## src/rtl/line_follow_controller_pkg.sv

```systemverilog
// Shared definitions for the line follower and the wheel servo handlers.
//   follower_state command encoding, tracking FSM states, turn direction.
package line_follow_controller_pkg;

  // follower_state command; 2'b10 is reserved and never driven.
  localparam logic [1:0] FOLLOW_REST  = 2'b00;
  localparam logic [1:0] FOLLOW_LEFT  = 2'b01;
  localparam logic [1:0] FOLLOW_RIGHT = 2'b11;

  typedef enum logic [2:0] {
    FSM_IDLE    = 3'd0,
    FSM_TRACK_L = 3'd1,
    FSM_TRACK_R = 3'd2,
    FSM_SEARCH  = 3'd3,
    FSM_LOST    = 3'd4
  } fsm_state_t;

  typedef enum logic {
    DIR_LEFT  = 1'b0,
    DIR_RIGHT = 1'b1
  } dir_t;

  function automatic logic [1:0] dir_to_follow(input dir_t d);
    return (d == DIR_RIGHT) ? FOLLOW_RIGHT : FOLLOW_LEFT;
  endfunction

  function automatic fsm_state_t dir_to_track(input dir_t d);
    return (d == DIR_RIGHT) ? FSM_TRACK_R : FSM_TRACK_L;
  endfunction

endpackage

```

## src/rtl/line_sensor_filter.sv

```systemverilog
// One IR line sensor front end: 2-FF synchroniser, polarity normalisation
// (on line = 1), FILTER_LEN-deep sample history and registered filtered flag.
// Ports:
//   clk, rst     - clock, synchronous active-high reset
//   tick         - sample strobe, one clk cycle wide
//   sensor_raw   - raw asynchronous sensor level
//   filt         - filtered on-line flag
module line_sensor_filter #(
  parameter int FILTER_LEN = 4,
  parameter bit ACTIVE_LOW = 1'b1
) (
  input  logic clk,
  input  logic rst,
  input  logic tick,
  input  logic sensor_raw,
  output logic filt
);

  logic [1:0]            sync_ff;
  logic                  on_line;
  logic [FILTER_LEN-1:0] hist;
  logic [FILTER_LEN-1:0] hist_nxt;

  assign on_line  = ACTIVE_LOW ? ~sync_ff[1] : sync_ff[1];
  assign hist_nxt = {hist[FILTER_LEN-2:0], on_line};

  // filt is judged on the history including the sample taken this tick, so
  // the new value is visible in the cycle right after the tick.
  always_ff @(posedge clk) begin
    if (rst) begin
      sync_ff <= '0;
      hist    <= '0;
      filt    <= 1'b0;
    end else begin
      sync_ff <= {sync_ff[0], sensor_raw};
      if (tick) begin
        hist <= hist_nxt;
        if (&hist_nxt) begin
          filt <= 1'b1;
        end else if (~|hist_nxt) begin
          filt <= 1'b0;
        end
      end
    end
  end

endmodule

```

## src/rtl/line_follow_controller.sv

```systemverilog
// Line follower front end: sample tick divider, two filtered IR sensors and
// the tracking FSM that produces the follower_state command for the wheel
// servo handlers.
// Ports:
//   clk, rst          - 100 MHz clock, synchronous active-high reset
//   enable            - run switch (asynchronous, synchronised here)
//   sensor_l/sensor_r - raw asynchronous IR sensor levels
//   follower_state    - 00 REST, 01 LEFT, 11 RIGHT
//   line_lost         - high while the line is declared lost
//   filt_l/filt_r     - filtered on-line flags
//
// state    | meaning
// IDLE     | stopped, waiting for enable and a sample tick
// TRACK_L  | line under left sensor, turn left
// TRACK_R  | line under right sensor, turn right
// SEARCH   | line gone, keep turning toward last_dir until timeout
// LOST     | search timed out, stopped with line_lost raised
module line_follow_controller
  import line_follow_controller_pkg::*;
#(
  parameter int SAMPLE_DIV        = 100000,
  parameter int FILTER_LEN        = 4,
  parameter int MIN_HOLD          = 20,
  parameter int LOST_TIMEOUT      = 500,
  parameter int SENSOR_ACTIVE_LOW = 1
) (
  input  logic       clk,
  input  logic       rst,
  input  logic       enable,
  input  logic       sensor_l,
  input  logic       sensor_r,
  output logic [1:0] follower_state,
  output logic       line_lost,
  output logic       filt_l,
  output logic       filt_r
);

  localparam int DIV_W   = $clog2(SAMPLE_DIV + 1);
  localparam int DWELL_W = (MIN_HOLD > 0) ? $clog2(MIN_HOLD + 1) : 1;
  localparam int LOST_W  = $clog2(LOST_TIMEOUT + 1);

  logic [DIV_W-1:0]   div_cnt;
  logic               tick;
  logic               fsm_tick;
  logic [1:0]         enable_ff;
  logic               enable_sync;

  fsm_state_t         state, state_nxt, acquire_st;
  dir_t               last_dir, last_dir_nxt;
  logic [DWELL_W-1:0] dwell, dwell_nxt;
  logic [LOST_W-1:0]  lost_cnt, lost_cnt_nxt;
  logic [1:0]         follow_nxt;
  logic               line_lost_nxt;
  logic [1:0]         pattern;
  logic               line_seen;
  logic               dwell_done;

  // ---------------- sample tick ----------------
  assign tick = (div_cnt == DIV_W'(SAMPLE_DIV - 1));

  always_ff @(posedge clk) begin
    if (rst) begin
      div_cnt  <= '0;
      fsm_tick <= 1'b0;
    end else begin
      div_cnt  <= tick ? '0 : div_cnt + DIV_W'(1);
      fsm_tick <= tick;
    end
  end

  // ---------------- enable sync ----------------
  always_ff @(posedge clk) begin
    if (rst) begin
      enable_ff <= '0;
    end else begin
      enable_ff <= {enable_ff[0], enable};
    end
  end
  assign enable_sync = enable_ff[1];

  // ---------------- sensor filters ----------------
  line_sensor_filter #(
    .FILTER_LEN (FILTER_LEN),
    .ACTIVE_LOW (SENSOR_ACTIVE_LOW != 0)
  ) u_filt_l (
    .clk        (clk),
    .rst        (rst),
    .tick       (tick),
    .sensor_raw (sensor_l),
    .filt       (filt_l)
  );

  line_sensor_filter #(
    .FILTER_LEN (FILTER_LEN),
    .ACTIVE_LOW (SENSOR_ACTIVE_LOW != 0)
  ) u_filt_r (
    .clk        (clk),
    .rst        (rst),
    .tick       (tick),
    .sensor_raw (sensor_r),
    .filt       (filt_r)
  );

  // ---------------- tracking FSM ----------------
  assign pattern    = {filt_l, filt_r};
  assign line_seen  = filt_l | filt_r;
  assign dwell_done = (dwell >= DWELL_W'(MIN_HOLD));

  // Track target when (re)acquiring the line; both sensors on line keeps the
  // last direction.
  always_comb begin
    acquire_st = dir_to_track(last_dir);
    if (pattern == 2'b10) begin
      acquire_st = FSM_TRACK_L;
    end else if (pattern == 2'b01) begin
      acquire_st = FSM_TRACK_R;
    end
  end

  always_comb begin
    state_nxt     = state;
    dwell_nxt     = dwell;
    lost_cnt_nxt  = lost_cnt;
    last_dir_nxt  = last_dir;
    follow_nxt    = FOLLOW_REST;
    line_lost_nxt = 1'b0;

    if (!enable_sync) begin
      state_nxt = FSM_IDLE;
    end else if (fsm_tick) begin
      case (state)
        FSM_IDLE: begin
          state_nxt = line_seen ? acquire_st : FSM_SEARCH;
        end
        FSM_LOST: begin
          if (line_seen) state_nxt = acquire_st;
        end
        FSM_SEARCH: begin
          // A line reappearing on the expiry tick wins over the timeout.
          if (line_seen) begin
            state_nxt = acquire_st;
          end else if (lost_cnt == LOST_W'(LOST_TIMEOUT - 1)) begin
            state_nxt = FSM_LOST;
          end else begin
            lost_cnt_nxt = lost_cnt + LOST_W'(1);
          end
        end
        FSM_TRACK_L: begin
          if (!line_seen) begin
            state_nxt = FSM_SEARCH;
          end else if (pattern == 2'b01 && dwell_done) begin
            state_nxt = FSM_TRACK_R;
          end else if (!dwell_done) begin
            dwell_nxt = dwell + DWELL_W'(1);
          end
        end
        FSM_TRACK_R: begin
          if (!line_seen) begin
            state_nxt = FSM_SEARCH;
          end else if (pattern == 2'b10 && dwell_done) begin
            state_nxt = FSM_TRACK_L;
          end else if (!dwell_done) begin
            dwell_nxt = dwell + DWELL_W'(1);
          end
        end
        default: state_nxt = FSM_IDLE;
      endcase
    end

    // Entry actions
    if (state_nxt != state) begin
      case (state_nxt)
        FSM_TRACK_L: begin
          dwell_nxt    = '0;
          last_dir_nxt = DIR_LEFT;
        end
        FSM_TRACK_R: begin
          dwell_nxt    = '0;
          last_dir_nxt = DIR_RIGHT;
        end
        FSM_SEARCH: lost_cnt_nxt = '0;
        default: ;
      endcase
    end

    // Outputs are registered alongside the state, so decode the next state.
    case (state_nxt)
      FSM_TRACK_L: follow_nxt = FOLLOW_LEFT;
      FSM_TRACK_R: follow_nxt = FOLLOW_RIGHT;
      FSM_SEARCH:  follow_nxt = dir_to_follow(last_dir_nxt);
      FSM_LOST:    line_lost_nxt = 1'b1;
      default:     follow_nxt = FOLLOW_REST;
    endcase
  end

  always_ff @(posedge clk) begin
    if (rst) begin
      state          <= FSM_IDLE;
      last_dir       <= DIR_LEFT;
      dwell          <= '0;
      lost_cnt       <= '0;
      follower_state <= FOLLOW_REST;
      line_lost      <= 1'b0;
    end else begin
      state          <= state_nxt;
      last_dir       <= last_dir_nxt;
      dwell          <= dwell_nxt;
      lost_cnt       <= lost_cnt_nxt;
      follower_state <= follow_nxt;
      line_lost      <= line_lost_nxt;
    end
  end

endmodule

```

## config.mk

```make
export PLATFORM = asap7
export DESIGN_NAME = line_follow_controller
export DESIGN_NICKNAME = d
export VERILOG_FILES = /design/src/rtl/line_follow_controller_pkg.sv /design/src/rtl/line_sensor_filter.sv /design/src/rtl/line_follow_controller.sv
export SDC_FILE = /design/constraint.sdc
export NUM_CORES = 1
export LEC_CHECK = 0
export ABC_AREA = 1
export BUFFER_PORTS_ARGS = -buffer_cell BUFx4_ASAP7_75t_R
export CELL_PAD_IN_SITES_DETAIL_PLACEMENT = 2
export CELL_PAD_IN_SITES_GLOBAL_PLACEMENT = 2
export CORE_UTILIZATION = 40
export CORNER = TC
export CTS_BUF_LIST = BUFx4_ASAP7_75t_R BUFx8_ASAP7_75t_R
export DETAILED_ROUTE_END_ITERATION = 8
export PLACE_DENSITY_LB_ADDON = 0.1
export RECOVER_POWER = 100
export SLEW_MARGIN = 20
export SYNTH_ARGS = -nofsm -noshare
export SYNTH_HDL_FRONTEND = slang
export SYNTH_SLANG_ARGS = --single-unit
```

## constraint.sdc

```tcl
# times in ps, capacitances in fF
create_clock -name clk -period 620 [get_ports clk]
set_clock_uncertainty 20 [all_clocks]
set_input_delay 62 -clock clk [delete_from_list [all_inputs] [get_ports clk]]
set_output_delay 62 -clock clk [all_outputs]
set_load 5 [all_outputs]
```

Word-level counts from Yosys, hierarchy flattened. Cells that the tools add are included.

Bits of input ports: 5. Bits in registers: 53. Logic and storage cells: 88.

$add $sub $neg: 3. Mux-type cells: 40. Equal/unequal tests: 15. $lt $le $gt $ge: 1. Bitwise operators: 3. Reduce and logical (&&, ||, !) cells: 11.

Operators with widths (count): $mux W9 (7); $mux W5 (9); $mux W3 (10); $add A17 B1 Y17 const B (1); $eq A17 B17 Y1 const B (1); $pmux W3 S5 (1); $eq A3 B2 Y1 const B (4); $pmux W5 S2 (1); $add A9 B1 Y9 const B (1); $eq A9 B9 Y1 const B (1); $mux W2 (4); $reduce_and A4 Y1 (2); $reduce_or A4 Y1 (2); $eq A3 B1 Y1 const B (2); $eq A3 B3 Y1 const B (2); $mux W1 (6); $pmux W2 S3 (1); $add A5 B1 Y5 const B (1); $ge A5 B5 Y1 const B (1); $ne A2 B1 Y1 const B (2); $reduce_and A2 Y1 (2); $reduce_or A2 Y1 (2); $logic_not A3 Y1 (1); $ne A3 B3 Y1 (1); 6 further kinds (8).

Longest topological paths before layout. Gate-level depths: netlist of the first run.

Depth in word-level cells: 12. Gate-level depth with buffers: 14. Gate-level depth less buffers: 13.

Cells and area by module. From an unflattened synthesis of the first run, not the netlist that was laid out.

Cells, all modules: 366. Area total of the unflattened synthesis: 43.886 um^2.

By module, submodules not included: line_follow_controller (area each 36.158 um^2, cells an instance 310, instances 1, sequential area each 11.956 um^2); line_sensor_filter (area each 3.864 um^2, cells an instance 28, instances 2, sequential area each 1.750 um^2).

Worst setup path before layout of the first run. Ideal clock, no wire load.

Path kind: register to register. Start point: register state[1]. End point: register lost_cnt[7]. Slack: 262.9 ps. Clock period less this slack: 357.1 ps. Path buffers: 0. Cell stages (with the launch flop): 11. Arrival time: 315.7 ps. Setup time: 21.4 ps. Cells stage by stage: DFFHQNx1 INVx1 AND3x4 AND3x1 AND3x1 INVx2 NOR2x1 AND2x2 NOR2x1 OR3x1 AOI21x1.

Word-level cells in the longest chain between the ends: 8. Elaborated cells on any way between the ends: 22. Classes of those cells: eq/ne: 6; mux: 15; reduce/logical: 1.

Ends and longest elaborated chain: from (decl) (RTL line line_follow_controller.sv:48) `fsm_state_t state, state_nxt, acquire_st;`; from (signal assigned) (RTL line line_follow_controller.sv:205) `state <= state_nxt;`; $mux W3, on equally long branches (RTL line line_follow_controller.sv:160, line_follow_controller.sv:142, line_follow_controller.sv:151); $mux W3, on equally long branches (RTL line line_follow_controller.sv:158, line_follow_controller.sv:140, line_follow_controller.sv:149); $pmux W3 S5 (RTL line line_follow_controller.sv:131) `case (state)`; $mux W3 (RTL line line_follow_controller.sv:130) `end else if (fsm_tick) begin`; $mux W3 (RTL line line_follow_controller.sv:128) `if (!enable_sync) begin`; $eq A3 B2 Y1 (RTL line line_follow_controller.sv:172) `case (state_nxt)`; $mux W9 (RTL line line_follow_controller.sv:172); $mux W9 * (RTL line line_follow_controller.sv:171) `if (state_nxt != state) begin`; to (signal assigned) (RTL line line_follow_controller.sv:208) `lost_cnt <= lost_cnt_nxt;`; to (decl) (RTL line line_follow_controller.sv:51) `logic [LOST_W-1:0] lost_cnt, lost_cnt_nxt;`.

Every way passes the cells marked *; elsewhere a longest branch is shown, timed or not. A chain may end at the register's enable or synchronous reset.

Final worst setup path of the first run.
Start point: register state[0]. End point: register lost_cnt[6].

Same word-level chain as after synthesis.

==> metrics, run 1 <==
run status finished clean; DR iter-0 viols 19; DP Area 43.80 um2; synth cell count leaders DFFHQNx1 (53), INVx1 (50), NOR2x1 (41); HP Class in2reg; total CTS buffers 5; Worst-Margin Slew 113.4 ps; sw power 41.98 uW; GRT overflow 0; Critical Path Sink Type flop; # setup viols final 0; Initial Util 40.87%; post-route worst setup slack 180.9 ps; share of layout cells above drive strength 1 19.94%; DR WL/cell 1.664 um; worst reg2reg path depth 10; Post-DP HPWL 551.2 um; grt M4 use 1.397%; DIE HEIGHT 12.15 um; Syn Nets 338; FILL cells 671; total power per unit cell area 3686 nW/um2; WS Path Type reg2reg; vias in the first global route 2654; compound-cell area share of the yosys netlist 18.25%; Hold Path Cell Cnt 2; first-pass GRT wire length 1.201 mm; routability cong. 0.5360; ys flop type DFFHQNx1; port bufs 9; Sequential Power Share 62.3%; Synth cell types 31; Die X 12.15 um; Min Hold Slack 3.939 ps; worst skew pair latency 62 ps; WL final 699 um; Core ar. 100.9 um2; Synth-to-Final Area Change 7.532%; M3 usage in global routing 12.97%; Final #Nets 350; M2 Track Usage GR 13.91%; Core Util, Final 43.95%; FF+latch count, synth 53; global routing's busiest layer M2; Cell Area, Synth 41.23 um2; # IOs 10; # clock sinks 53; cell taking the most area after synthesis DFFHQNx1; Static Leakage 40.24 nW; largest net degree at the start of global routing 20; Mean Syn Cell Area 0.1238 um2; H-tree lvl count 2; Crit path arrival time 465 ps; overall routing resource usage 6.154%; num rows 37; f_max 2.277 GHz; FF/Latch Area 15.45 um2; top cell type's share of synthesized area 37.48%; CP Launch Type flop; final hold violation count 0; slew margin rel. 64.57%; area of the multi-input gates 22.16 um2; worst r2r src state[0]$_SDFF_PP0_; fraction of the mapped netlist area in adder cells 0%; Critical Path RT 646 ps; Vias 2533; Int Power 121.4 uW; Period minus WS final 439.1 ps; worst hold path startpoint sensor_l; post-route ant nets 0; ranking of synthesized cells by area DFFHQNx1 (37%), NOR2x1 (8.7%), AOI21x1 (5.7%), INVx1 (5.3%), NAND2x1 (5.1%); post-synthesis cell count 333; worst slack, placed 229.9 ps; CTS max path bufs 2; RSZ-0062 raised after global routing no; Crit Path Max Fanout 7; XOR/XNOR Fraction of Synth Area 4.279%; final instance area 44.34 um2; CTS tree built; DR pass1 iterations 2; Worst-path clk slew 33 ps; FFs w/ async S/R, synth 0%; Avg Vias per Cell 6.031; Inserted Diodes 0; Syn. warnings 1; Hold Crit Endpoint u_filt_l.sync_ff[0]$_SDFF_PP0_; count leader, synth DFFHQNx1; Logic pwr share 2.8%; R2R Path End lost_cnt[6]$_SDFF_PP0_; setup tns final 0 ps; clock power share 34.9%; Max Slew Vio Count 0; Peak VDD IR 1.304 mV; final cycle utilization of the critical path 70.82%; main combinational cell family by area after synthesis simple AND/OR/NAND/NOR gates; Root Buffer BUFx4; Residual DRC 0; Max Cap Viol 0; Sw Ratio 25.69%; die area 147.7 um2; R2R Setup Slk 181 ps; sequential share of the synthesized area 37.48%; post-synthesis simple-gate area fraction 31.82%
-- cells in the final DEF, fill, tap and decap left out, drive strengths merged --
cell type | Yosys | layout
NAND2 | 26 | 26
DFFHQN | 53 | 53
OR2 | 2 | 2
NOR3 | 2 | 2
OA211 | 2 | 2
AND2 | 18 | 18
AND5 | 1 | 1
AO22 | 4 | 4
OR3 | 9 | 9
OR4 | 2 | 2
AND3 | 24 | 24
INV | 59 | 62
AOI211 | 3 | 3
NOR2 | 41 | 41
XNOR2 | 2 | 2
XOR2 | 9 | 9
OAI21 | 13 | 13
AND4 | 6 | 6
AO21 | 13 | 13
NAND3 | 7 | 7
OA21 | 12 | 12
BUF | 5 | 15
AOI21 | 20 | 20
-- metrics by stage --
stage                     total power [mW]  instances
final                               0.1634        420
after global routing                0.1678        420
after CTS                           0.1654        419
after detailed placement            0.1111        411
after global placement              0.1110        411
after floorplan                     0.1100        333
-- cell type report --
type | count | share of cell area, %
Tap cell | 74 | 4.867
Clock buffer | 5 | 1.151
Sequential cell | 53 | 34.86
Clock inverter | 3 | 0.8221
Multi-Input combinational cell | 216 | 49.98
Timing Repair Buffer | 10 | 2.170
Inverter | 59 | 6.149
-- worst max path at each step --
stage                                         to                   from  slack [ps]  cells after the start
after floorplan           lost_cnt[7]$_SDFF_PP0_    state[1]$_SDFF_PP0_         263                     10
after global placement    div_cnt[12]$_SDFF_PP0_  div_cnt[0]$_SDFF_PP0_         229                      7
after detailed placement  div_cnt[12]$_SDFF_PP0_  div_cnt[0]$_SDFF_PP0_         230                      7
after CTS                 div_cnt[12]$_SDFF_PP0_  div_cnt[0]$_SDFF_PP0_         224                      7
after global routing      lost_cnt[0]$_SDFF_PP0_    state[0]$_SDFF_PP0_         161                     10
final                     lost_cnt[6]$_SDFF_PP0_    state[0]$_SDFF_PP0_         181                     10
-- power groups by stage --
stage	clock network (mW)	registers, mW	logic (mW)
final	0.0570	0.102	0.00465
after floorplan	0	0.106	0.00371
after detailed placement	0	0.106	0.00473
after global placement	0	0.106	0.00470
after global routing	0.0610	0.102	0.00501
after CTS	0.0588	0.102	0.00475
-- worst max-delay path, cell delays in order (launching register included) --
cell and delay [ps]:
DFFHQNx1 81, INVx1 52, AND3x1 57, AND3x1 46, AND3x1 38, INVx1 19
NOR2x1 26, AND2x2 30, NOR2x1 10, OR3x1 30, AOI21x1 14
-- cell families after synthesis --
family                 count (synthesis)
flip-flops                            53
AND/OR/NAND/NOR                      138
XOR/XNOR                              11
AO/OA/AOI/OAI                         67
buffers and inverters                 64
-- metal layers --
metal	share of wire (%)	routed length, um	vias up
M7	0	0	-
M3	51	353	31
M1	-	-	1095
M5	1.6	11	0
M4	2.9	20	10
M2	45	313	1397
M6	0	0	0
-- flip-flops by register name (all words and copies together) (netlist names), 2 cells and up --
register          cells
follower_state        2
u_filt_r.sync_ff      2
dwell                 5
u_filt_l.hist         3
u_filt_l.sync_ff      2
lost_cnt              9
div_cnt              17
enable_ff             2
state                 3
u_filt_r.hist         3
-- repair_timing --
action	CTS	global route
hold buffers	0	1
gates resized for setup	0	0
setup buffers	0	0
endpoints found under the hold margin	0	1
Power figures use the tool's default switching activity.
==> run 2: changes to the inputs <==
- CORE_UTILIZATION: 40 -> 38
- clock period: 620 -> 380 ps (I/O delays scaled with it)
==> run 2 against run 1 <==
  * Total power up 62%
  * Via count increased by 3.9%
  * Worst hold slack gained 11 ps
  * Global-route usage grew 0.35 points
  * Largest cell class unchanged
==> metrics, run 2 (synthesized netlist as in run 1, its figures left out) <==
f_max 2.785 GHz (+22%); # clock sinks 53 (unchanged); DR pass1 iterations 2 (unchanged); Critical Path RT 416 ps (-230 ps); final hold violation count 0 (unchanged); Final #Nets 373 (+6.6%); setup tns final 0 ps (unchanged); CP Buf/Inv Count 3 (+1); DR WL/cell 1.697 um (+1.9%); Core Util, Final 43.87% (-0.078 points); Period minus WS final 359.1 ps (-80.02 ps); Max Cap Viol 0 (unchanged); Static Leakage 44.64 nW (+11%); final cycle utilization of the critical path 94.50% (+24 points); num rows 38 (+2.7%); Core ar. 106.4 um2 (+5.4%); Pwr Total 265.2 uW (+62%); total power per unit cell area 5682 nW/um2 (+54%); GRT overflow 0 (unchanged); crit-path max cell delay 78 ps (-3 ps); post-route ant nets 0 (unchanged); WL final 755 um (+8.0%); # setup viols final 0 (unchanged); FILL cells 696 (+3.7%); HP Class in2reg; most frequent cells in the layout DFFHQNx1 (52), INVx1 (50), NOR2x1 (41); largest registers div_cnt: 17 flops, lost_cnt: 9 flops, dwell: 5 flops; slew margin rel. 71.02% (+6.5 points); slowest CP cell DFFHQNx1; max reg flops 17 (unchanged); CP Launch Type flop; DP Area 44.82 um2 (+2.3%); worst skew pair latency 60 ps (-2 ps); Crit Path Max Fanout 9 (+2); worst slack, placed 10.93 ps (-219.0 ps); die area 154.2 um2 (+4.4%); Biggest register div_cnt; DR iter-0 viols 40 (+21); Post-DP HPWL 584.1 um (+6.0%); most common cell after layout, fill and taps aside DFFHQNx1; CP top delay family compound AO/OA/AOI/OAI gates; Inserted Diodes 0 (unchanged); Synth-to-Final Area Change 13.19%; DIE HEIGHT 12.42 um (+2.2%); share of layout cells above drive strength 1 27.64% (+7.7 points); Vias 2631 (+3.9%); Max Slew Vio Count 0 (unchanged); # IOs 10 (unchanged); routability cong. 0.5316 (-0.82%); RSZ-0062 raised after global routing no; Crit path arrival time 395 ps (-70 ps); post-route worst setup slack 20.91 ps (-160.0 ps); Avg Vias per Cell 5.912 (-2.0%); Worst-Margin Slew 92.73 ps (-20.65 ps); largest net degree at the start of global routing 20 (unchanged); CTS max path bufs 2 (unchanged); Root Buffer BUFx4; final instance area 46.67 um2 (+5.3%); total CTS buffers 5 (unchanged); first-pass GRT wire length 1.278 mm (+6.4%); Cell Chain, Critical Path INVx2 -> NOR2x1 -> NAND2x1 -> AOI21x1 -> NAND2x1 -> AOI21x1 -> INVx1 -> OAI21x1 -> OR2x2 -> AOI21x1 -> BUFx3 -> AOI21x1; Residual DRC 0 (unchanged); CTS tree built; FF/Latch Area 15.47 um2 (about the same); WS Path Type reg2reg; overall routing resource usage 6.504% (+0.35 points); Initial Util 38.76% (-2.1 points); area of the multi-input gates 22.45 um2 (+1.3%); cell mode on critical path AOI21x1; Die X 12.42 um (+2.2%); run status finished clean; H-tree lvl count 2 (unchanged); vias in the first global route 2695 (+1.5%); Worst-path clk slew 29 ps (-4 ps); Critical Path Sink Type flop; port bufs 9 (unchanged); Peak VDD IR 1.965 mV (+51%)
[run 2: cell type report]
class / instances / area share (%)
well taps: 76 / 4.749
repair buffers: 33 / 6.061
clock inverters: 2 / 0.3436
inverters: 59 / 6.123
multi-input cells: 216 / 48.11
clock buffers: 6 / 1.468
flip-flops and latches: 53 / 33.15
[run 2: through the flow]
step	hold WS (ps)	cells
2_1_floorplan	25.06	333
3_3_place_gp	29.27	424
3_5_place_dp	30.53	424
4_1_cts	5.815	439
5_1_grt	12.56	445
6_report	15.21	445
[run 2: path summary, 6_finish.rpt]
kind                                   from                              to  slack [ps]  cells after the start
max              u_filt_l.filt$_SDFFE_PP0P_          lost_cnt[6]$_SDFF_PP0_          21                     12
min                                sensor_r  u_filt_r.sync_ff[0]$_SDFF_PP0_          15                      4
max reg2reg      u_filt_l.filt$_SDFFE_PP0P_          lost_cnt[6]$_SDFF_PP0_          21                     12
min reg2reg  u_filt_l.sync_ff[0]$_SDFF_PP0_  u_filt_l.sync_ff[1]$_SDFF_PP0_          28                      1
[run 2: report_power, final]
| part | leakage (nW) | switching, mW | internal (mW) |
|---|---|---|---|
| clock | 1.01 | 0.0547 | 0.0352 |
| sequential | 11.7 | 0.00111 | 0.165 |
| combinational | 31.9 | 0.00516 | 0.00385 |
[run 2: metal layers]
metal | routed length, um | global-route usage (%) | share of wire, %
M7 | 0 | 0 | 0
M6 | 0 | 0 | 0
M5 | 12 | 1.579 | 1.6
M4 | 18 | 1.632 | 2.4
M3 | 364 | 12.91 | 48
M2 | 359 | 15.52 | 48
[run 2: worst min-delay path: stages]
cell    delay (ps)
BUFx2           15
BUFx4           24
BUFx2           18
AND2x2          18
[run 2: timing repair]
| item | CTS | global route |
|---|---|---|
| hold buffers | 7 | 0 |
| setup buffers | 0 | 6 |
| resized for setup | 0 | 2 |
| setup endpoints to repair | 0 | 11 |
| endpoints found under the hold margin | 13 | 0 |
==> run 3: changes to the inputs <==
- clock period: 380 -> 320 ps (I/O delays scaled with it)
==> run 3 against run 2 <==
  * The run now ends with negative setup slack unresolved
  * Register-to-register slack got worse by 47 ps
  * Final area is 13% higher
  * Total power up 19%
  * Sequential power grew 19%
  * Global-route usage up 0.50 points
  * Critical path depth is 1 higher
  * Critical path type unchanged
==> metrics, run 3 (synthesized netlist as in run 1, its figures left out) <==
most common cell after layout, fill and taps aside BUFx3; Final #Nets 427 (+14%); Core ar. 106.4 um2 (unchanged); post-route worst setup slack -26.17 ps (-47.08 ps); Root Buffer BUFx4; GRT overflow 0 (unchanged); worst slack, placed -25.31 ps (-36.23 ps); sw power 78.63 uW (+29%); routability cong. 0.5453 (+2.6%); Worst-Margin Slew 83.88 ps (-8.858 ps); Cell Count, Final, Fillers Out 499 (+12%); CP Launch Type flop; FILL cells 744 (+6.9%); H-tree lvl count 2 (unchanged); cell mode on critical path NAND2x1; die area 154.2 um2 (unchanged); DR pass1 iterations 2 (unchanged); Sw Ratio 24.96% (+2.0 points); max reg flops 17 (unchanged); Int Power 236.3 uW (+16%); WL final 816 um (+8.1%); HP Class in2reg; total power per unit cell area 5955 nW/um2 (+4.8%); RSZ-0062 raised after global routing yes; overall routing resource usage 7.007% (+0.50 points); Crit Path Max Fanout 5 (-4); port bufs 9 (unchanged); Synth-to-Final Area Change 28.29%; f_max 2.889 GHz (+3.7%); DR iter-0 viols 39 (-2.5%); # setup viols final 17 (+17); largest registers div_cnt: 17 flops, lost_cnt: 9 flops, dwell: 5 flops; Crit path arrival time 372 ps (-23 ps); DIE HEIGHT 12.42 um (unchanged); clock power share 33.4% (-0.5 points); Worst-path clk slew 32 ps (+3 ps); final hold violation count 0 (unchanged); Die X 12.42 um (unchanged); Inserted Diodes 0 (unchanged); slowest CP cell DFFHQNx1; Max Cap Viol 0 (unchanged); Post-DP HPWL 641.2 um (+9.8%); first-pass GRT wire length 1.373 mm (+7.4%); num rows 38 (unchanged); post-route ant nets 0 (unchanged); Period minus WS final 346.2 ps (-12.92 ps); final cycle utilization of the critical path 108.2% (+14 points); Static Leakage 57.96 nW (+30%); Peak VDD IR 2.426 mV (+23%); Sequential Power Share 62.6% (about the same); CTS max path bufs 2 (unchanged); vias in the first global route 2995 (+11%); Initial Util 38.76% (unchanged); WS Path Type reg2reg; Critical Path Sink Type flop; share of layout cells above drive strength 1 39.48% (+12 points); # clock sinks 53 (unchanged); most frequent cells in the layout BUFx3 (59), DFFHQNx1 (53), INVx1 (48); Avg Vias per Cell 5.749 (-2.8%); Logic pwr share 4.0% (+0.6 points); placed insts 475 (+12%); Cell Chain, Critical Path BUFx6f -> INVx6 -> NOR2x2 -> NAND2x1 -> OR2x2 -> NAND2x1 -> AOI21x1 -> BUFx3 -> AOI21x1 -> NAND2x1 -> XOR2x2 -> NAND2x2 -> AOI211x1; CTS tree built; run status complete, but fails checks; DR WL/cell 1.635 um (-3.6%); Critical Path RT 346 ps (-70 ps); slew margin rel. 73.79% (+2.8 points); Vias 2869 (+9.0%); crit-path max cell delay 63 ps (-15 ps); # IOs 10 (unchanged); Residual DRC 0 (unchanged); failing checks negative setup slack; largest net degree at the start of global routing 19 (-5.0%); Max Slew Vio Count 0 (unchanged); worst skew pair latency 61 ps (about the same); total CTS buffers 5 (unchanged); Biggest register div_cnt
## run 3: worst paths after layout
check | from | endpoint | slack [ps] | cells after the start
min reg2reg | u_filt_r.sync_ff[0]$_SDFF_PP0_ | u_filt_r.sync_ff[1]$_SDFF_PP0_ | 25 | 1
max | u_filt_r.filt$_SDFFE_PP0P_ | lost_cnt[2]$_SDFF_PP0_ | -26 | 13
max reg2reg | u_filt_r.filt$_SDFFE_PP0P_ | lost_cnt[2]$_SDFF_PP0_ | -26 | 13
min | rst | lost_cnt[7]$_SDFF_PP0_ | 8 | 4
## run 3: layout make-up
type / count / area, um2 / share of cell area (%)
clock inverters: 3 / 0.5103 / 0.9647
repair buffers: 86 / 7.859 / 14.86
clock buffers: 5 / 0.5103 / 0.9647
well taps: 76 / 2.216 / 4.190
inverters: 59 / 2.901 / 5.485
multi-input cells: 217 / 23.44 / 44.32
flip-flops and latches: 53 / 15.45 / 29.22
## run 3: per-layer routing
layer,GRT usage [%],vias up,wire length (um)
M5,1.579,0,12
M7,0,-,0
M3,15.58,35,435
M4,1.579,9,21
M1,-,1250,-
M2,14.99,1575,346
M6,0,0,0
## run 3: power groups by stage
stage | combinational, mW | sequential (mW) | clock, mW
floorplan | 0.00723 | 0.206 | 0
global placement | 0.0107 | 0.206 | 0
detailed placement | 0.0108 | 0.206 | 0
CTS | 0.0127 | 0.197 | 0.108
global route | 0.0134 | 0.197 | 0.113
finish | 0.0126 | 0.197 | 0.105
## run 3: timing repair
action,CTS,global route
gates cloned,1,0
endpoints found under the setup margin,16,25
setup buffers,5,1
resized for setup,2,7
pin swaps,16,8
hold endpoints to repair,13,0
hold buffers,9,0
## run 3: per-stage QoR
stage          instance area [um2]  hold slack (ps)  power, mW  TNS [ps]  util [%]
2_1_floorplan                41.77            19.06     0.2131    -265.0         -
3_3_place_gp                 50.17            28.95     0.2165    -333.1     47.16
3_5_place_dp                 50.17            29.63     0.2167    -363.5     47.16
4_1_cts                      52.59            4.722     0.3180    -363.5     49.44
5_1_grt                      52.90            4.952     0.3235    -652.2     49.73
6_report                     52.90            7.741     0.3150    -371.7     49.73
## run 3: critical path, delay by kind of cell (launching register included)
family                 cells  cell delay (ps)
AND/OR/NAND/NOR            6               94
flip-flops                 1               63
buffers and inverters      3               54
AO/OA/AOI/OAI              3               52
XOR/XNOR                   1               46
